Note: the PDK is modified. The flow below ran on ASAP7 with modified .lib files, in which the cells' delays, pin capacitances and power were randomly rescaled. The results are therefore not those of the original ASAP7. The other PDK files (.lef, .gds, wire RC) are unchanged.

===== config.mk =====
export PLATFORM = asap7
export DESIGN_NAME = spi_word_rx
export DESIGN_NICKNAME = d
export VERILOG_FILES = /design/src/rtl/spi_rx_pkg.sv /design/src/rtl/spi_word_rx_sync_edge.sv /design/src/rtl/spi_word_rx.sv
export SDC_FILE = /design/constraint.sdc
export NUM_CORES = 1
export LEC_CHECK = 0
export BC_NLDM_LIB_FILES = /design/modified/asap7sc7p5t_AO_RVT_FF_nldm_211120.lib /design/modified/asap7sc7p5t_INVBUF_RVT_FF_nldm_220122.lib /design/modified/asap7sc7p5t_OA_RVT_FF_nldm_211120.lib /design/modified/asap7sc7p5t_SIMPLE_RVT_FF_nldm_211120.lib /design/modified/asap7sc7p5t_SEQ_RVT_FF_nldm_220123.lib
export BUFFER_PORTS_ARGS = -buffer_cell BUFx2_ASAP7_75t_R
export CAP_MARGIN = 0
export CORE_ASPECT_RATIO = 1.2
export CORE_MARGIN = 1.5
export CORE_UTILIZATION = 40
export CORNER = BC
export CTS_CLUSTER_DIAMETER = 10
export DETAILED_ROUTE_END_ITERATION = 7
export GPL_TIMING_DRIVEN = 0
export MAX_ROUTING_LAYER = M5
export PLACE_DENSITY = 0.72
export SETUP_SLACK_MARGIN = 5.0
export SYNTH_ARGS = -nofsm -noshare
export SYNTH_HDL_FRONTEND = slang
export SYNTH_SLANG_ARGS = --single-unit

===== constraint.sdc =====
# times in ps, capacitances in fF
create_clock -name clk -period 160 [get_ports clk]
set_input_delay 0 -clock clk [delete_from_list [all_inputs] [get_ports clk]]
set_output_delay 0 -clock clk [all_outputs]
set_load 5 [all_outputs]

===== src/rtl/spi_rx_pkg.sv =====
// ----------------------------------------------------------------------------
// spi_rx_pkg
//   Shared types and defaults for the SPI word receiver.
//   spi_rx_state_t : receiver FSM state encoding
//   SPI_DATA_W     : default word width
//   SPI_SYNC_STAGES: default synchronizer depth
// ----------------------------------------------------------------------------
package spi_rx_pkg;

    typedef enum logic [1:0] {
        IDLE,
        SHIFT,
        CHECK
    } spi_rx_state_t;

    localparam int SPI_DATA_W      = 16;
    localparam int SPI_SYNC_STAGES = 2;

endpackage


===== src/rtl/spi_word_rx_sync_edge.sv =====
// ----------------------------------------------------------------------------
// sync_edge
//   Multi-flop synchronizer for one asynchronous input plus edge detection
//   on the synchronized value.
//   Ports:
//     clk   in   system clock
//     rst_n in   asynchronous active-low reset
//     d     in   asynchronous input
//     q     out  synchronized input (last sync flop)
//     rise  out  q went 0 -> 1 this clk
//     fall  out  q went 1 -> 0 this clk
//   RST_VAL is loaded into every flop (including the edge-detect delay flop)
//   so the chain starts in the input's idle level.
// ----------------------------------------------------------------------------
module sync_edge #(
    parameter int   SYNC_STAGES = 2,
    parameter logic RST_VAL     = 1'b0
) (
    input  logic clk,
    input  logic rst_n,
    input  logic d,
    output logic q,
    output logic rise,
    output logic fall
);

    logic [SYNC_STAGES-1:0] sync_q;
    logic                   dly_q;

    always_ff @(posedge clk or negedge rst_n) begin
        if (!rst_n) begin
            sync_q <= {SYNC_STAGES{RST_VAL}};
            dly_q  <= RST_VAL;
        end else begin
            sync_q <= {sync_q[SYNC_STAGES-2:0], d};
            dly_q  <= sync_q[SYNC_STAGES-1];
        end
    end

    assign q    = sync_q[SYNC_STAGES-1];
    assign rise =  q & ~dly_q;
    assign fall = ~q &  dly_q;

endmodule


===== src/rtl/spi_word_rx.sv =====
// ----------------------------------------------------------------------------
// spi_word_rx
//   SPI slave word receiver running entirely on clk. cs_n, sclk and sdi are
//   oversampled through synchronizers; sdi is shifted in MSB first on each
//   detected sclk rising edge. When cs_n deasserts, the bit count decides
//   between a good word (rx_valid pulse) and a framing error (frame_err
//   pulse).
//   Ports:
//     clk       in   system clock, the only clock
//     rst_n     in   asynchronous active-low reset
//     cs_n      in   SPI chip select, active low, asynchronous
//     sclk      in   SPI clock, sampled only
//     sdi       in   SPI data, valid on sclk rising edge
//     rx_data   out  last good word, held until the next good frame
//     rx_valid  out  one-clk pulse, rx_data updated this cycle
//     frame_err out  one-clk pulse, frame ended with a bad bit count
//     busy      out  FSM is not IDLE
//
//   state | meaning
//   ------+------------------------------------------------------------
//   IDLE  | waiting for cs_n to fall; sclk edges ignored
//   SHIFT | frame open; shift sdi on sclk rise, count bits (saturating)
//   CHECK | one clk; judge bit count, issue rx_valid or frame_err
// ----------------------------------------------------------------------------
module spi_word_rx
    import spi_rx_pkg::*;
#(
    parameter int DATA_W      = SPI_DATA_W,
    parameter int SYNC_STAGES = SPI_SYNC_STAGES
) (
    input  logic              clk,
    input  logic              rst_n,
    input  logic              cs_n,
    input  logic              sclk,
    input  logic              sdi,
    output logic [DATA_W-1:0] rx_data,
    output logic              rx_valid,
    output logic              frame_err,
    output logic              busy
);

    localparam int               CNT_W    = $clog2(DATA_W + 2);
    localparam logic [CNT_W-1:0] CNT_FULL = CNT_W'(DATA_W);
    // One past a full word: any overlong frame parks here instead of wrapping.
    localparam logic [CNT_W-1:0] CNT_MAX  = CNT_W'(DATA_W + 1);

    logic cs_s_unused;
    logic cs_rise;
    logic cs_fall;
    logic sclk_s_unused;
    logic sclk_rise;
    logic sclk_fall_unused;
    logic sdi_s;
    logic sdi_rise_unused;
    logic sdi_fall_unused;

    // cs_n idles high, so its chain resets high: if cs_n is still low when
    // reset releases, a cs_fall is produced and a (partial) frame opens.
    sync_edge #(
        .SYNC_STAGES (SYNC_STAGES),
        .RST_VAL     (1'b1)
    ) u_sync_cs (
        .clk   (clk),
        .rst_n (rst_n),
        .d     (cs_n),
        .q     (cs_s_unused),
        .rise  (cs_rise),
        .fall  (cs_fall)
    );

    sync_edge #(
        .SYNC_STAGES (SYNC_STAGES),
        .RST_VAL     (1'b0)
    ) u_sync_sclk (
        .clk   (clk),
        .rst_n (rst_n),
        .d     (sclk),
        .q     (sclk_s_unused),
        .rise  (sclk_rise),
        .fall  (sclk_fall_unused)
    );

    // Same depth as the sclk chain so sdi_s is the value captured alongside
    // the sclk sample that produced sclk_rise.
    sync_edge #(
        .SYNC_STAGES (SYNC_STAGES),
        .RST_VAL     (1'b0)
    ) u_sync_sdi (
        .clk   (clk),
        .rst_n (rst_n),
        .d     (sdi),
        .q     (sdi_s),
        .rise  (sdi_rise_unused),
        .fall  (sdi_fall_unused)
    );

    spi_rx_state_t     state_q;
    logic [DATA_W-1:0] shift_q;
    logic [CNT_W-1:0]  bit_cnt_q;
    logic [DATA_W-1:0] rx_data_q;
    logic              rx_valid_q;
    logic              frame_err_q;

    always_ff @(posedge clk or negedge rst_n) begin
        if (!rst_n) begin
            state_q     <= IDLE;
            shift_q     <= '0;
            bit_cnt_q   <= '0;
            rx_data_q   <= '0;
            rx_valid_q  <= 1'b0;
            frame_err_q <= 1'b0;
        end else begin
            rx_valid_q  <= 1'b0;
            frame_err_q <= 1'b0;
            case (state_q)
                IDLE: begin
                    if (cs_fall) begin
                        state_q   <= SHIFT;
                        shift_q   <= '0;
                        bit_cnt_q <= '0;
                    end
                end
                SHIFT: begin
                    // A bit arriving with cs_rise is still shifted and counted.
                    if (sclk_rise) begin
                        shift_q <= {shift_q[DATA_W-2:0], sdi_s};
                        if (bit_cnt_q != CNT_MAX) begin
                            bit_cnt_q <= bit_cnt_q + CNT_W'(1);
                        end
                    end
                    if (cs_rise) begin
                        state_q <= CHECK;
                    end
                end
                CHECK: begin
                    if (bit_cnt_q == CNT_FULL) begin
                        rx_data_q  <= shift_q;
                        rx_valid_q <= 1'b1;
                    end else begin
                        frame_err_q <= 1'b1;
                    end
                    // A very short cs_n high gap can reopen the frame here.
                    if (cs_fall) begin
                        state_q   <= SHIFT;
                        shift_q   <= '0;
                        bit_cnt_q <= '0;
                    end else begin
                        state_q <= IDLE;
                    end
                end
                default: begin
                    state_q <= IDLE;
                end
            endcase
        end
    end

    assign rx_data   = rx_data_q;
    assign rx_valid  = rx_valid_q;
    assign frame_err = frame_err_q;
    assign busy      = (state_q != IDLE);

endmodule


===== asap7_excerpts/config.mk =====
# Some lines of asap7/config.mk
# The design's config.mk overrides what is set with ?=.
export DONT_USE_CELLS          = *x1p*_ASAP7* *xp*_ASAP7*
export DONT_USE_CELLS          += SDF* ICG*
export PLACE_DENSITY ?= 0.60
export MIN_ROUTING_LAYER       ?= M2
export MIN_CLK_ROUTING_LAYER   ?= M4
export MAX_ROUTING_LAYER       ?= M7

===== asap7_excerpts/tech.lef =====
# Some lines of asap7/lef/asap7_tech_1x_201209.lef
LAYER M2
  TYPE ROUTING ;
  DIRECTION HORIZONTAL ;
  WIDTH 0.018 ;
  PITCH 0.045 0.036 ;
END M2
LAYER M3
  TYPE ROUTING ;
  DIRECTION VERTICAL ;
  PITCH 0.036 ;
  WIDTH 0.018 ;
END M3
LAYER M4
  TYPE ROUTING ;
  DIRECTION HORIZONTAL ;
  PITCH 0.048 ;
  WIDTH 0.024 ;
END M4
LAYER M5
  TYPE ROUTING ;
  DIRECTION VERTICAL ;
  PITCH 0.048 ;
  WIDTH 0.024 ;
END M5
LAYER M6
  TYPE ROUTING ;
  DIRECTION HORIZONTAL ;
  PITCH 0.064 ;
  WIDTH 0.032 ;
END M6
LAYER M7
  TYPE ROUTING ;
  DIRECTION VERTICAL ;
  PITCH 0.064 ;
  WIDTH 0.032 ;
  TYPE ROUTING ;
  DIRECTION VERTICAL ;
END M7
# Some lines of asap7/lef/asap7sc7p5t_28_R_1x_220121a.lef
SITE asap7sc7p5t
  CLASS CORE ;
  SIZE 0.054 BY 0.270 ;
END asap7sc7p5t

===== asap7_excerpts/setRC.tcl =====
# Some lines of asap7/setRC.tcl
# kohm/um and fF/um, for estimates until the routed wires are extracted.
set_layer_rc -layer M2 -resistance 4.62311E-02 -capacitance 1.84542E-01
set_layer_rc -layer M3 -resistance 3.63251E-02 -capacitance 1.53955E-01
set_layer_rc -layer M4 -resistance 2.03083E-02 -capacitance 1.89434E-01
set_layer_rc -layer M5 -resistance 1.93005E-02 -capacitance 1.71593E-01
set_layer_rc -layer M6 -resistance 1.18619E-02 -capacitance 1.76146E-01
set_layer_rc -layer M7 -resistance 1.25311E-02 -capacitance 1.47030E-01
set_wire_rc -signal -resistance 3.23151E-02 -capacitance 1.73323E-01
set_wire_rc -clock -resistance 5.13971E-02 -capacitance 1.44549E-01

===== asap7_excerpts/modified/cells.lib =====
/* modified .lib (not the original values) */
/* Excerpt of the modified library that the flow read. It holds, for a selection of cell families,
   the type with the most total area after synthesis of the first run. It also covers part of the
   worst setup path after synthesis of the first run. Some of that path's arcs have their delay
   table, with only the index points near the path's slews and loads. Of an arc's conditions, only
   those that set its delay on the path are kept. The other tables are samples, cut to their first
   index points. Units and nominal conditions, the same in each file, are given once. Everything
   else is left out. */
/* /design/modified/asap7sc7p5t_AO_RVT_FF_nldm_211120.lib (modified) */
library (asap7sc7p5t_AO_RVT_FF_nldm_211120) {
  delay_model : table_lookup;
  capacitive_load_unit (1,ff);
  leakage_power_unit : "1pW";
  time_unit : "1ps";
  voltage_unit : "1V";
  nom_voltage : 0.77;
  lu_table_template (delay_template_7x7_x1) {
    variable_1 : input_net_transition;
    variable_2 : total_output_net_capacitance;
  }
  power_lut_template (power_template_7x7_x1) {
    variable_1 : input_transition_time;
    variable_2 : total_output_net_capacitance;
  }
  cell (AOI21x1_ASAP7_75t_R) {
    area : 0.11664;
    leakage_power () {
      value : 105.03;
    }
    pin (Y) {
      direction : output;
      function : "(!A1 * !B) + (!A2 * !B)";
      max_capacitance : 23.04;
      timing () {
        related_pin : "A1";
        timing_sense : negative_unate;
        timing_type : combinational;
        cell_rise (delay_template_7x7_x1) {
          index_1 ("5, 10");
          index_2 ("0.36, 0.72, 1.44");
          values ( \
            "7.10209, 8.3352, 10.6847", \
            "8.22094, 9.59178, 11.982" \
          );
        }
      }
      internal_power () {
        related_pin : "B";
        when : "(!A1 * !A2)";
        rise_power (power_template_7x7_x1) {
          index_1 ("5, 10");
          index_2 ("0.36, 0.72, 1.44");
          values ( \
            "0.415744, 0.421865, 0.428227", \
            "0.408748, 0.412143, 0.418134" \
          );
        }
      }
    }
    pin (A1) {
      direction : input;
      capacitance : 1.72331;
    }
    pin (A2) {
      direction : input;
      capacitance : 1.51478;
    }
    pin (B) {
      direction : input;
      capacitance : 1.72585;
    }
  }
}
/* /design/modified/asap7sc7p5t_INVBUF_RVT_FF_nldm_220122.lib (modified) */
library (asap7sc7p5t_INVBUF_RVT_FF_nldm_211120) {
  lu_table_template (delay_template_7x7_x1) {
    variable_1 : input_net_transition;
    variable_2 : total_output_net_capacitance;
  }
  cell (BUFx12f_ASAP7_75t_R) {
    area : 0.26244;
    leakage_power () {
      value : 647.106;
    }
    pin (Y) {
      direction : output;
      function : "A";
      max_capacitance : 368.64;
      timing () {
        related_pin : "A";
        timing_sense : positive_unate;
        timing_type : combinational;
        cell_fall (delay_template_7x7_x1) {
          index_1 ("10, 20");
          index_2 ("5.76, 11.52, 23.04");
          values ( \
            "11.638, 13.1065, 15.5733", \
            "14.1663, 15.6462, 18.1276" \
          );
        }
      }
    }
    pin (A) {
      direction : input;
      capacitance : 2.86193;
    }
  }
  cell (BUFx6f_ASAP7_75t_R) {
    area : 0.1458;
    pin (Y) {
      direction : output;
      function : "A";
      max_capacitance : 184.32;
      timing () {
        related_pin : "A";
        timing_sense : positive_unate;
        timing_type : combinational;
        cell_fall (delay_template_7x7_x1) {
          index_1 ("5, 10, 20");
          index_2 ("2.88, 5.76, 11.52, 23.04");
          values ( \
            "9.79616, 11.1661, 13.4683, 17.5523", \
            "11.2267, 12.5866, 14.9058, 18.9816", \
            "13.8101, 15.1911, 17.4678, 21.5413" \
          );
        }
      }
    }
    pin (A) {
      direction : input;
      capacitance : 1.46648;
    }
  }
  cell (INVx1_ASAP7_75t_R) {
    area : 0.04374;
    leakage_power () {
      value : 26.093;
    }
    pin (Y) {
      direction : output;
      function : "!A";
      max_capacitance : 46.08;
      timing () {
        related_pin : "A";
        timing_sense : negative_unate;
        timing_type : combinational;
        cell_rise (delay_template_7x7_x1) {
          index_1 ("5, 10");
          index_2 ("0.72, 1.44, 2.88");
          values ( \
            "3.96401, 5.47127, 8.42272", \
            "5.09206, 6.75476, 9.69291" \
          );
        }
      }
    }
    pin (A) {
      direction : input;
      capacitance : 0.834134;
    }
  }
}
/* /design/modified/asap7sc7p5t_OA_RVT_FF_nldm_211120.lib (modified) */
library (asap7sc7p5t_OA_RVT_FF_nldm_211120) {
  lu_table_template (delay_template_7x7_x1) {
    variable_1 : input_net_transition;
    variable_2 : total_output_net_capacitance;
  }
  power_lut_template (power_template_7x7_x1) {
    variable_1 : input_transition_time;
    variable_2 : total_output_net_capacitance;
  }
  cell (OAI21x1_ASAP7_75t_R) {
    area : 0.11664;
    leakage_power () {
      value : 123.626;
    }
    pin (Y) {
      direction : output;
      function : "(!A1 * !A2) + (!B)";
      max_capacitance : 46.08;
      timing () {
        related_pin : "B";
        timing_sense : negative_unate;
        timing_type : combinational;
        when : "(!A1 * A2)";
        cell_rise (delay_template_7x7_x1) {
          index_1 ("10, 20, 40");
          index_2 ("0.72, 1.44");
          values ( \
            "4.67399, 5.73278", \
            "6.08246, 7.52258", \
            "7.99436, 9.95271" \
          );
        }
      }
      internal_power () {
        related_pin : "B";
        when : "(!A1 * A2)";
        rise_power (power_template_7x7_x1) {
          index_1 ("5, 10, 20");
          index_2 ("0.72, 1.44");
          values ( \
            "0.309348, 0.31533", \
            "0.302182, 0.305791", \
            "0.302268, 0.305007" \
          );
        }
      }
    }
    pin (A1) {
      direction : input;
      capacitance : 1.75968;
    }
    pin (A2) {
      direction : input;
      capacitance : 1.53207;
    }
    pin (B) {
      direction : input;
      capacitance : 1.95802;
    }
  }
}
/* /design/modified/asap7sc7p5t_SIMPLE_RVT_FF_nldm_211120.lib (modified) */
library (asap7sc7p5t_SIMPLE_RVT_FF_nldm_250407) {
  lu_table_template (delay_template_7x7) {
    variable_1 : input_net_transition;
    variable_2 : total_output_net_capacitance;
  }
  cell (AND3x1_ASAP7_75t_R) {
    area : 0.08748;
    cell_leakage_power : 105.751;
    leakage_power () {
      value : 105.751;
    }
    pin (Y) {
      direction : output;
      function : "(A * B * C)";
      max_capacitance : 46.08;
      timing () {
        related_pin : "A";
        timing_sense : positive_unate;
        timing_type : combinational;
        cell_rise (delay_template_7x7) {
          index_1 ("5, 10");
          index_2 ("0.72, 1.44");
          values ( \
            "15.393, 17.8948", \
            "16.6202, 19.108" \
          );
        }
      }
    }
    pin (A) {
      direction : input;
      capacitance : 0.738254;
    }
    pin (B) {
      direction : input;
      capacitance : 0.692065;
    }
    pin (C) {
      direction : input;
      capacitance : 0.729321;
    }
  }
  cell (NAND2x2_ASAP7_75t_R) {
    area : 0.1458;
    cell_leakage_power : 186.94;
    leakage_power () {
      value : 186.94;
    }
    pin (Y) {
      direction : output;
      function : "(!A) + (!B)";
      max_capacitance : 92.16;
      timing () {
        related_pin : "A";
        timing_sense : negative_unate;
        timing_type : combinational;
        cell_rise (delay_template_7x7) {
          index_1 ("5, 10, 20");
          index_2 ("1.44, 2.88, 5.76");
          values ( \
            "7.08605, 8.94228, 12.5454", \
            "8.60073, 10.4682, 14.0943", \
            "11.2472, 13.4825, 17.2655" \
          );
        }
      }
    }
    pin (A) {
      direction : input;
      capacitance : 2.47693;
    }
    pin (B) {
      direction : input;
      capacitance : 2.62168;
    }
  }
  cell (NOR2x1_ASAP7_75t_R) {
    area : 0.08748;
    cell_leakage_power : 36.2396;
    leakage_power () {
      value : 36.2396;
    }
    pin (Y) {
      direction : output;
      function : "(!A * !B)";
      max_capacitance : 46.08;
      timing () {
        related_pin : "A";
        timing_sense : negative_unate;
        timing_type : combinational;
        cell_rise (delay_template_7x7) {
          index_1 ("5, 10");
          index_2 ("0.72, 1.44");
          values ( \
            "5.83477, 7.45926", \
            "6.88282, 8.55916" \
          );
        }
      }
    }
    pin (A) {
      direction : input;
      capacitance : 1.50343;
    }
    pin (B) {
      direction : input;
      capacitance : 1.52378;
    }
  }
  cell (OR4x1_ASAP7_75t_R) {
    area : 0.10206;
    cell_leakage_power : 55.9979;
    leakage_power () {
      value : 55.9979;
    }
    pin (Y) {
      direction : output;
      function : "(A) + (B) + (C) + (D)";
      max_capacitance : 46.08;
      timing () {
        related_pin : "D";
        timing_sense : positive_unate;
        timing_type : combinational;
        cell_fall (delay_template_7x7) {
          index_1 ("5, 10, 20");
          index_2 ("1.44, 2.88");
          values ( \
            "32.8919, 38.352", \
            "33.8117, 39.266", \
            "35.568, 41.0221" \
          );
        }
      }
    }
    pin (A) {
      direction : input;
      capacitance : 0.781747;
    }
    pin (B) {
      direction : input;
      capacitance : 0.730238;
    }
    pin (C) {
      direction : input;
      capacitance : 0.728677;
    }
    pin (D) {
      direction : input;
      capacitance : 0.750227;
    }
  }
  cell (TIEHIx1_ASAP7_75t_R) {
    area : 0.04374;
    cell_leakage_power : 0.959979;
    leakage_power () {
      value : 0.959979;
    }
    pin (H) {
      direction : output;
      function : "1";
    }
  }
}
/* /design/modified/asap7sc7p5t_SEQ_RVT_FF_nldm_220123.lib (modified) */
library (asap7sc7p5t_SEQ_RVT_FF_nldm_220123) {
  lu_table_template (delay_template_7x7) {
    variable_1 : input_net_transition;
    variable_2 : total_output_net_capacitance;
  }
  power_lut_template (passive_power_template_7x1) {
    variable_1 : input_transition_time;
  }
  cell (DFFASRHQNx1_ASAP7_75t_R) {
    area : 0.37908;
    leakage_power () {
      value : 165.884;
    }
    pin (QN) {
      direction : output;
      function : "IQN";
      max_capacitance : 46.08;
      timing () {
        related_pin : "CLK";
        timing_sense : non_unate;
        timing_type : rising_edge;
        cell_fall (delay_template_7x7) {
          index_1 ("5, 10");
          index_2 ("0.72, 1.44, 2.88");
          values ( \
            "36.8876, 40.8451, 47.2242", \
            "38.4351, 42.3977, 48.7774" \
          );
        }
      }
    }
    pin (CLK) {
      direction : input;
      capacitance : 0.644035;
      internal_power () {
        when : "(!D * !RESETN * !SETN * !QN)";
        rise_power (passive_power_template_7x1) {
          index_1 ("5, 10");
          values ( \
            "0.324465, 0.31977" \
          );
        }
      }
    }
    pin (D) {
      direction : input;
      capacitance : 0.797989;
    }
    pin (RESETN) {
      direction : input;
      capacitance : 1.02772;
    }
    pin (SETN) {
      direction : input;
      capacitance : 1.49051;
    }
    ff (IQN,IQNN) {
      clear : "!SETN";
      clocked_on : "CLK";
      next_state : "!D";
      preset : "!RESETN";
    }
  }
}

# results with the modified .lib
## The excerpt's cells in the synthesized netlist of the first run

Instances and area:

| cell | number | total area (um^2) |
|---|---|---|
| DFFASRHQNx1 | 49 | 18.575 |
| OAI21x1 | 20 | 2.333 |
| AOI21x1 | 16 | 1.866 |
| OR4x1 | 18 | 1.837 |
| AND3x1 | 17 | 1.487 |
| INVx1 | 32 | 1.400 |
| BUFx12f | 2 | 0.525 |
| BUFx6f | 3 | 0.437 |
| NAND2x2 | 2 | 0.292 |
| NOR2x1 | 1 | 0.087 |
| TIEHIx1 | 1 | 0.044 |
| other types (16) | 33 | 3.339 |
| all cells | 194 | 32.222 |

## Cell delays on the worst setup path before layout of the first run

Ideal clock, no wire load.

- Kind: reg-to-reg
- Launch clock arrival: 0.0 ps

Arcs:

| cell | timing arc | edge in and out | input slew (ps) | fanout | load capacitance (fF) | arc delay (ps) |
|---|---|---|---|---|---|---|
| DFFASRHQNx1 | CLK->QN | rise->fall | 0.0 | 2 | 2.03 | 41.9 |
| BUFx4f | A->Y | fall->fall | 22.5 | 10 | 7.12 | 17.8 |
| OR4x1 | B->Y | fall->fall | 10.5 | 1 | 1.46 | 32.2 |
| BUFx6f | A->Y | fall->fall | 16.0 | 7 | 11.22 | 16.3 |
| BUFx12f | A->Y | fall->fall | 11.0 | 10 | 10.38 | 13.1 |
| OR4x1 | D->Y | fall->fall | 7.4 | 1 | 1.96 | 35.3 |
| OAI21x1 | B->Y | fall->rise | 19.1 | 1 | 0.80 | 6.1 |

- Arrival time: 162.7 ps
- Data required time: 144.7 ps
- Setup slack: -18.1 ps

# results with the modified .lib
==> qor.yml, run 1 <==
synthesis:
  ys_ff_latch: 49
  syn_avg_cell_area_sq_um: 0.166
  synth_ff_type: "DFFASRHQNx1"
  synthesis.area_sq_um: 32.2
  ys_async_sr_fraction: 1.00
  synth_cells: 194
  yosys_warnings: 1
  synth_cell_type_count: 27
  synth_seq_area_share: 0.576
critical_path:
  rr_startpoint: "state_q[1]$_DFFE_PN0P_"
  arrival_ps: 207
  worstSetupPathType: "register to register"
  crit_path_top_delay_cell: "DFFASRHQNx1"
  worst_setup_path_end_kind: "register"
  required_ps: 184
  r2r_slack_ps: -22
  worst-path-max-fanout: 8
  path_cells: "BUFx6f > INVx5 > OR4x1 > BUFx6f > BUFx12f > OR4x1 > OAI21x1"
  cp_slowest_stage_delay_ps: 48
  crit_family: "simple AND/OR/NAND/NOR gates"
  cp_num_buf_inv: 4
  reg2regPathDepth: 7
  r2r_end: "shift_q[3]$_DFFE_PN0P_"
  worst_setup_path_start_kind: "register"
job:
  drv_cap: 0
power:
  power.leakage_uw: 0.0259
  power.total_uw: 809
  pwr_density_cell_nw_per_um2: 18700
  peakVddDrop_mv: 6.41
routing:
  ant_nets: 0
  num_vias: 2155
  wl_m3_microns: 310
  viasPerCell: 5.53
  routed-wl-m4_microns: 35
  drtIter0Drc: 31
  wl_per_cell_microns: 1.44
  routed_wirelength_microns: 561
  drt-pass1-iter-count: 4
  drc: 0
  wl_m2_microns: 200
placement:
  placedCellCount: 335
  portBuffers: 23
  hpwl_microns: 358
  post_dp_cell_area_sq_um: 38.1
  place.gp.congestion: 0.511
floorplan:
  core-area_sq_um: 77.1
  start_util: 0.418
  die_area_sq_um: 144
  fp-row-count: 35
  die_h_microns: 12.8
  die_x_microns: 11.2
  pin_count: 24
layout:
  nets: 324
  postLayoutCellArea_sq_um: 43.4
  final_cell_mix: "49 x DFFASRHQNx1, 49 x TIEHIx1, 45 x BUFx2"
  antennaDiodeCount: 0
  drive_gt1_frac: 0.338
  final_cell_count_no_fill: 390
  area_growth_pct: 34.6
sta:
  fin_crit_ps: 182
  tightest_slew_ps: 166
  fmax_mhz: 5480
  period_share: 1.14
  max-slew-margin-rel: 0.481
  slew_viol_final: 0
  fin_ws_ps: -22.5
  fin_skew_ps: 4.73
  rsz0062_at_grt: "true"
  fin_hold_ws_ps: -1.85
  hold_violations: 5
  setup_viol: 21
global_routing:
  grt_max_degree: 50
  overflow: 0
  grt_usage: 0.0668
  grt_pass1_wl_microns: 957
  grt_pass1_vias: 2074
clock_network:
  clk_root_buffer_cell: "BUFx2"
  cts-buffers-inserted: 5
  insertion_delay_ps: 38
  clk_pin_slew_ps: 34
  cts_tree: "done"
  clk_path_buf_depth: 2
  clock-sinks: 49
  htreeDepth: 2
hold_path:
  hold_class: "input pin to async pin"
outcome:
  status: "finished with violations"
  violations: "hold timing, setup timing"
==> kinds of logic (layout without fill, tap and decap cells) <==
logic type	after synthesis	count (layout)	share of synthesized area
other cells	1	49	0.00136
simple gates	54	55	0.167
flops	49	49	0.576
buf+inv	47	124	0.100
compound gates	43	43	0.156
==> how the worst max path moves through the flow <==
| stage | start | end | slack (ps) | cells past startpoint |
|---|---|---|---|---|
| 3_3_place_gp | state_q[1]$_DFFE_PN0P_ | shift_q[14]$_DFFE_PN0P_ | -21 | 7 |
| 2_1_floorplan | state_q[1]$_DFFE_PN0P_ | shift_q[13]$_DFFE_PN0P_ | -16 | 7 |
| 4_1_cts | state_q[1]$_DFFE_PN0P_ | shift_q[15]$_DFFE_PN0P_ | -22 | 7 |
| 5_1_grt | state_q[1]$_DFFE_PN0P_ | shift_q[6]$_DFFE_PN0P_ | -27 | 7 |
| 3_5_place_dp | state_q[1]$_DFFE_PN0P_ | shift_q[13]$_DFFE_PN0P_ | -22 | 7 |
| 6_report | state_q[1]$_DFFE_PN0P_ | shift_q[3]$_DFFE_PN0P_ | -22 | 7 |
==> routing by layer <==
layer / share of wire / track usage / vias to the layer above
M1: - / - / 852
M7: 0 / - / -
M2: 0.36 / 0.109 / 1190
M5: 0.025 / 0.0157 / 0
M6: 0 / - / 0
M3: 0.55 / 0.110 / 99
M4: 0.062 / 0.0136 / 14
==> synth_stat cells, types with 3 or more instances <==
cell         instances  area, sq um
DFFASRHQNx1         49         18.6
INVx1               32         1.40
OAI21x1             20         2.33
OR4x1               18         1.84
AND3x1              17         1.49
AOI21x1             16         1.87
BUFx2                6        0.437
AND2x2               4        0.350
BUFx6f               3        0.437
OR2x2                3        0.262
OR3x1                3        0.262
==> worst reg2reg max path, stage by stage, from the launching register on <==
cell	delay, ps
DFFASRHQNx1	48
BUFx6f	14
INVx5	3
OR4x1	33
BUFx6f	16
BUFx12f	12
OR4x1	36
OAI21x1	7
==> stage by stage <==
stage                     worst slack (ps)   util  TNS, ps  hold slack (ps)
after detailed placement             -21.6  0.494     -477           -0.479
after floorplan                      -16.5      -     -266            -26.0
after global routing                 -26.9  0.563     -463             1.20
final                                -22.5  0.563     -381            -1.85
after global placement               -20.7  0.494     -433           -0.528
after CTS                            -21.6  0.553     -380            0.893
==> what timing repair did <==
item / in CTS / in global routing
pin swaps: 14 / 14
gates resized for setup: 20 / 3
hold endpoints to repair: 49 / 0
gates cloned: 4 / 0
setup endpoints to repair: 39 / 38
hold buffers: 16 / 0
setup buffers: 21 / 6
==> report_power, final <==
group | internal, uW | switching [uW] | total, uW
Combinational | 105 | 162 | 267
Sequential | 291 | 9.72 | 300
Clock | 52.8 | 189 | 242
Total | 449 | 361 | 809
==> registers in the layout (all words and copies together), names as in the netlist, 2 cells and up <==
name and cells:
bit_cnt_q 5, rx_data 16, shift_q 16, state_q 2, u_sync_cs.sync_q 2, u_sync_sclk.sync_q 2, u_sync_sdi.sync_q 2
==> final cells by class <==
| type | count | area (sq um) |
|---|---|---|
| Buffer | 14 | 2.03 |
| Timing Repair Buffer | 69 | 5.82 |
| Sequential cell | 49 | 18.6 |
| Tap cell | 70 | 2.04 |
| Fill cell | 408 | 33.7 |
| Clock inverter | 3 | 0.262 |
| Inverter | 33 | 1.53 |
| Clock buffer | 5 | 0.365 |
| Multi-Input combinational cell | 98 | 10.6 |
| Tie cell | 49 | 2.14 |
(Power assumes the default switching activity.)
==> inputs of run 2 (changes only) <==
--- a/config.mk
+++ b/config.mk
@@ -21,3 +21,4 @@
 export SYNTH_ARGS = -nofsm -noshare
 export SYNTH_HDL_FRONTEND = slang
 export SYNTH_SLANG_ARGS = --single-unit
+export TNS_END_PERCENT = 10
# results with the modified .lib
==> run 2 against run 1 <==
Net effect:
- the run ends with setup timing unresolved
- combinational power shrank 15%
- sequential share of layout area grew 2.5 points
- clock power is essentially flat
- cell count shrank 5.6%
- sequential power is essentially flat
- global-route usage shrank 0.49 points
- clock skew shrank 0.56 ps
- first-iteration DRC count grew 150%
- critical endpoint is now shift_q[14]$_DFFE_PN0P_
- largest cell class unchanged
==> qor.yml, run 2 (synthesized netlist as in run 1, its figures left out) <==
outcome:
  status: "finished with violations"
  violations: "setup timing"
critical_path:
  worst-path-max-fanout: 6
  reg2regPathDepth: 7
  r2r_end: "shift_q[14]$_DFFE_PN0P_"
  cp_num_buf_inv: 4
  crit_family: "simple AND/OR/NAND/NOR gates"
  path_cells: "BUFx6f > INVx5 > OR4x1 > BUFx6f > BUFx12f > OR4x1 > OAI21x1"
  rr_startpoint: "state_q[1]$_DFFE_PN0P_"
  worst_setup_path_end_kind: "register"
  arrival_ps: 207
  crit_path_top_delay_cell: "DFFASRHQNx1"
  worstSetupPathType: "register to register"
  cp_slowest_stage_delay_ps: 48
  required_ps: 183
  startpoint: "state_q[1]$_DFFE_PN0P_"
  r2r_slack_ps: -23
  worst_setup_path_start_kind: "register"
sta:
  max-slew-margin-rel: 0.483
  rsz0062_at_grt: "true"
  finalSetupTns_ps: -556
  fmax_mhz: 5460
  period_share: 1.15
  fin_ws_ps: -23.2
  fin_hold_ws_ps: 0.137
  tightest_slew_ps: 166
  setup_viol: 35
  fin_skew_ps: 4.18
  hold_violations: 0
  slew_viol_final: 0
  fin_crit_ps: 183
layout:
  antennaDiodeCount: 0
  fillers: 411
  area_growth_pct: 27.3
  final_cell_mix: "49 x DFFASRHQNx1, 49 x TIEHIx1, 47 x BUFx2"
  drive_gt1_frac: 0.285
  nets: 302
  fin_util: 0.532
global_routing:
  grt_pass1_vias: 1961
  grt_max_degree: 50
  grt_usage: 0.0619
  overflow: 0
  grt_pass1_wl_microns: 896
power:
  power.leakage_uw: 0.0217
  pwr_density_cell_nw_per_um2: 18700
  peakVddDrop_mv: 6.97
placement:
  hpwl_microns: 365
  place_ws_ps: -21.6
  portBuffers: 23
  place.gp.congestion: 0.517
hold_path:
  hold_class: "input pin to async pin"
clock_network:
  clock-sinks: 49
  cts-buffers-inserted: 5
  cts_tree: "done"
  clk_pin_slew_ps: 32
  htreeDepth: 2
  clk_path_buf_depth: 2
  clk_root_buffer_cell: "BUFx2"
  insertion_delay_ps: 37
floorplan:
  die_x_microns: 11.2
  pin_count: 24
  die_h_microns: 12.8
  fp-row-count: 35
  start_util: 0.418
  core-area_sq_um: 77.1
  die_area_sq_um: 144
routing:
  routed_wirelength_microns: 518
  viasPerCell: 5.52
  drt-pass1-iter-count: 2
  ant_nets: 0
  num_vias: 2033
  drc: 0
  drtIter0Drc: 77
  wl_per_cell_microns: 1.41
job:
  drv_cap: 0
run 2: changes by cell type in the layout (fill, tap and decap cells not counted), sizes merged:
| cell | delta |
|---|---|
| BUF | -20 |
| AND5 | -1 |
| INV | -1 |
run 2: final cells by class:
cell class,count,area (sq um),share of cell area
sequential,49,18.6,0.453
multi-input combinational,97,10.4,0.254
timing repair buffer,48,3.82,0.0931
tie,49,2.14,0.0522
tap,70,2.04,0.0498
buffer,14,1.87,0.0455
inverter,33,1.50,0.0366
clock buffer,6,0.481,0.0117
clock inverter,2,0.160,0.00391
run 2: stage by stage:
stage                     total power [uW]  area, sq um  instances
after floorplan                        472         34.3        242
after global placement                 501         38.0        335
after detailed placement               503         38.0        335
after CTS                              761         40.7        367
after global routing                   796         41.0        368
final                                  768         41.0        368
run 2: worst reg2reg max path, stage delays in order (launching register included):
cell	delay [ps]
DFFASRHQNx1	48
BUFx6f	14
INVx5	4
OR4x1	33
BUFx6f	17
BUFx12f	12
OR4x1	36
OAI21x1	7
run 2: per-layer routing:
metal / routed length [microns] / global-route usage
M7: 0 / -
M6: 0 / -
M5: 16 / 0.0140
M4: 26 / 0.0130
M3: 278 / 0.0993
M2: 197 / 0.104
run 2: power breakdown:
part | switching, uW | internal (uW)
clock network | 181 | 58.3
logic | 147 | 81.0
registers | 10.1 | 290
total | 338 | 430
run 2: what timing repair did:
item,in CTS,in global routing
hold endpoints to repair,49,0
gates resized for setup,8,5
hold buffers,16,0
setup buffers,7,1
cloned,1,0
pin swaps,5,6
endpoints found under the setup margin,39,40
run 2: worst max path at each step:
stage                                    endpoint  slack, ps  cells after the start
final                     shift_q[14]$_DFFE_PN0P_        -23                      7
after detailed placement  shift_q[14]$_DFFE_PN0P_        -22                      7
after floorplan           shift_q[13]$_DFFE_PN0P_        -17                      7
after global placement    shift_q[14]$_DFFE_PN0P_        -21                      7
after CTS                 shift_q[14]$_DFFE_PN0P_        -23                      7
after global routing       shift_q[3]$_DFFE_PN0P_        -29                      7
==> inputs of run 3 (changes only) <==
--- a/config.mk
+++ b/config.mk
@@ -20,5 +20,7 @@
 export SETUP_SLACK_MARGIN = 5.0
 export SYNTH_ARGS = -nofsm -noshare
 export SYNTH_HDL_FRONTEND = slang
+export SYNTH_HIERARCHICAL = 1
+export SYNTH_MINIMUM_KEEP_SIZE = 0
 export SYNTH_SLANG_ARGS = --single-unit
 export TNS_END_PERCENT = 10
# results with the modified .lib
==> run 3 against run 2 <==
Net effect:
- the run ends with hold timing, setup timing unresolved
- design area is 4.2% higher
- global-route usage is 0.20 points lower
- register-to-register slack better by 13 ps
- largest power group unchanged
- highest routed layer unchanged
==> qor.yml, run 3 <==
synthesis:
  synth_cells: 201
  yosys_warnings: 35
  synthesis.area_sq_um: 33.1
  syn_avg_cell_area_sq_um: 0.165
clock_network:
  cts-buffers-inserted: 5
  clock-sinks: 49
  clk_path_buf_depth: 2
  clk_root_buffer_cell: "BUFx2"
  htreeDepth: 2
  insertion_delay_ps: 38
  clk_pin_slew_ps: 32
  cts_tree: "done"
floorplan:
  core-area_sq_um: 80.3
  die_area_sq_um: 146
  die_h_microns: 13.0
  pin_count: 24
  die_x_microns: 11.3
  fp-row-count: 36
  start_util: 0.412
routing:
  ant_nets: 0
  routed_wirelength_microns: 514
  wl_m3_microns: 277
  drtIter0Drc: 48
  num_vias: 2056
  routed-wl-m4_microns: 26
  viasPerCell: 5.38
  wl_m2_microns: 198
  drc: 0
  drt-pass1-iter-count: 2
  wl_per_cell_microns: 1.35
sta:
  slew_viol_final: 0
  fin_skew_ps: 3.80
  fin_hold_ws_ps: -4.50
  fin_ws_ps: -9.98
  period_share: 1.06
  setup_viol: 20
  fin_crit_ps: 170
  fmax_mhz: 5880
  hold_violations: 2
  tightest_slew_ps: 177
  max-slew-margin-rel: 0.448
  rsz0062_at_grt: "true"
critical_path:
  r2r_slack_ps: -10
  r2r_end: "bit_cnt_q[0]$_DFFE_PN0P_"
  rr_startpoint: "u_sync_cs/sync_q[1]$_DFF_PN1_"
  worst-path-max-fanout: 6
  required_ps: 184
  worst_setup_path_start_kind: "register"
  worstSetupPathType: "register to register"
  arrival_ps: 194
  reg2regPathDepth: 7
  worst_setup_path_end_kind: "register"
global_routing:
  overflow: 0
  grt_usage: 0.0599
  grt_pass1_wl_microns: 887
  grt_pass1_vias: 2014
  grt_max_degree: 50
power:
  pwr_density_cell_nw_per_um2: 20200
  peakVddDrop_mv: 6.28
  power.leakage_uw: 0.0234
layout:
  fillers: 436
  final_cell_mix: "49 x DFFASRHQNx1, 49 x TIEHIx1, 44 x BUFx2"
  final_cell_count_no_fill: 382
  antennaDiodeCount: 0
  nets: 314
  area_growth_pct: 29.3
  drive_gt1_frac: 0.316
placement:
  portBuffers: 23
  placedCellCount: 341
  hpwl_microns: 359
  place.gp.congestion: 0.524
job:
  drv_cap: 0
outcome:
  violations: "hold timing, setup timing"
  status: "finished with violations"
hold_path:
  hold_class: "input pin to async pin"
[run 3: layout make-up]
cell class / instances / area, sq um / share of cell area
sequential: 49 / 18.6 / 0.435
multi-input combinational: 100 / 11.3 / 0.265
timing repair buffer: 56 / 4.68 / 0.109
tie: 49 / 2.14 / 0.0501
tap: 72 / 2.10 / 0.0491
inverter: 36 / 1.72 / 0.0402
buffer: 12 / 1.55 / 0.0362
clock buffer: 6 / 0.481 / 0.0113
clock inverter: 2 / 0.160 / 0.00375
[run 3: critical path: stages, from the launching register on]
cell and delay, ps:
DFFASRHQNx1 55, INVx4 8, NOR2x2 9, AND2x4 16, AO31x2 20, BUFx6f 13
OA211x2 22, AOI21x1 11
[run 3: routing by layer]
| metal | global-route usage | part of all wire | up-vias |
|---|---|---|---|
| M7 | - | 0 | - |
| M6 | - | 0 | 0 |
| M5 | 0.0154 | 0.023 | 0 |
| M4 | 0.0117 | 0.051 | 15 |
| M3 | 0.100 | 0.54 | 71 |
| M2 | 0.0952 | 0.39 | 1148 |
| M1 | - | - | 822 |
[run 3: how the worst max path moves through the flow]
stage                                        startpoint                        to  cells past startpoint
after floorplan           u_sync_cs/sync_q[1]$_DFF_PN1_  bit_cnt_q[0]$_DFFE_PN0P_                      7
after global placement         bit_cnt_q[2]$_DFFE_PN0P_    rx_data[2]$_DFFE_PN0P_                      4
after detailed placement       bit_cnt_q[4]$_DFFE_PN0P_    rx_data[2]$_DFFE_PN0P_                      5
after CTS                 u_sync_cs/sync_q[1]$_DFF_PN1_  bit_cnt_q[0]$_DFFE_PN0P_                      7
after global routing      u_sync_cs/sync_q[1]$_DFF_PN1_   shift_q[11]$_DFFE_PN0P_                      7
final                     u_sync_cs/sync_q[1]$_DFF_PN1_  bit_cnt_q[0]$_DFFE_PN0P_                      7
[run 3: what timing repair did]
| item | CTS | global route |
|---|---|---|
| resized for setup | 4 | 7 |
| hold buffers | 16 | 0 |
| setup buffers | 13 | 3 |
| hold endpoints to repair | 49 | 0 |
| pin swaps | 11 | 9 |
| endpoints found under the setup margin | 38 | 37 |
| cloned | 0 | 1 |
[run 3: through the flow]
| step | util | setup TNS [ps] | power (uW) | setup WS [ps] | area, sq um |
|---|---|---|---|---|---|
| global placement | 0.485 | -182 | 592 | -9.70 | 39.0 |
| floorplan | - | -25.7 | 559 | -4.01 | 35.2 |
| CTS | 0.525 | -137 | 861 | -9.77 | 42.2 |
| global route | 0.532 | -263 | 895 | -15.1 | 42.7 |
| finish | 0.532 | -155 | 865 | -9.98 | 42.7 |
| detailed placement | 0.485 | -218 | 594 | -11.0 | 39.0 |
[run 3: power by group]
group | switching (uW) | internal (uW) | leakage, uW
Clock | 183 | 58.3 | 0.000469
Combinational | 191 | 103 | 0.0185
Sequential | 21.3 | 308 | 0.00442
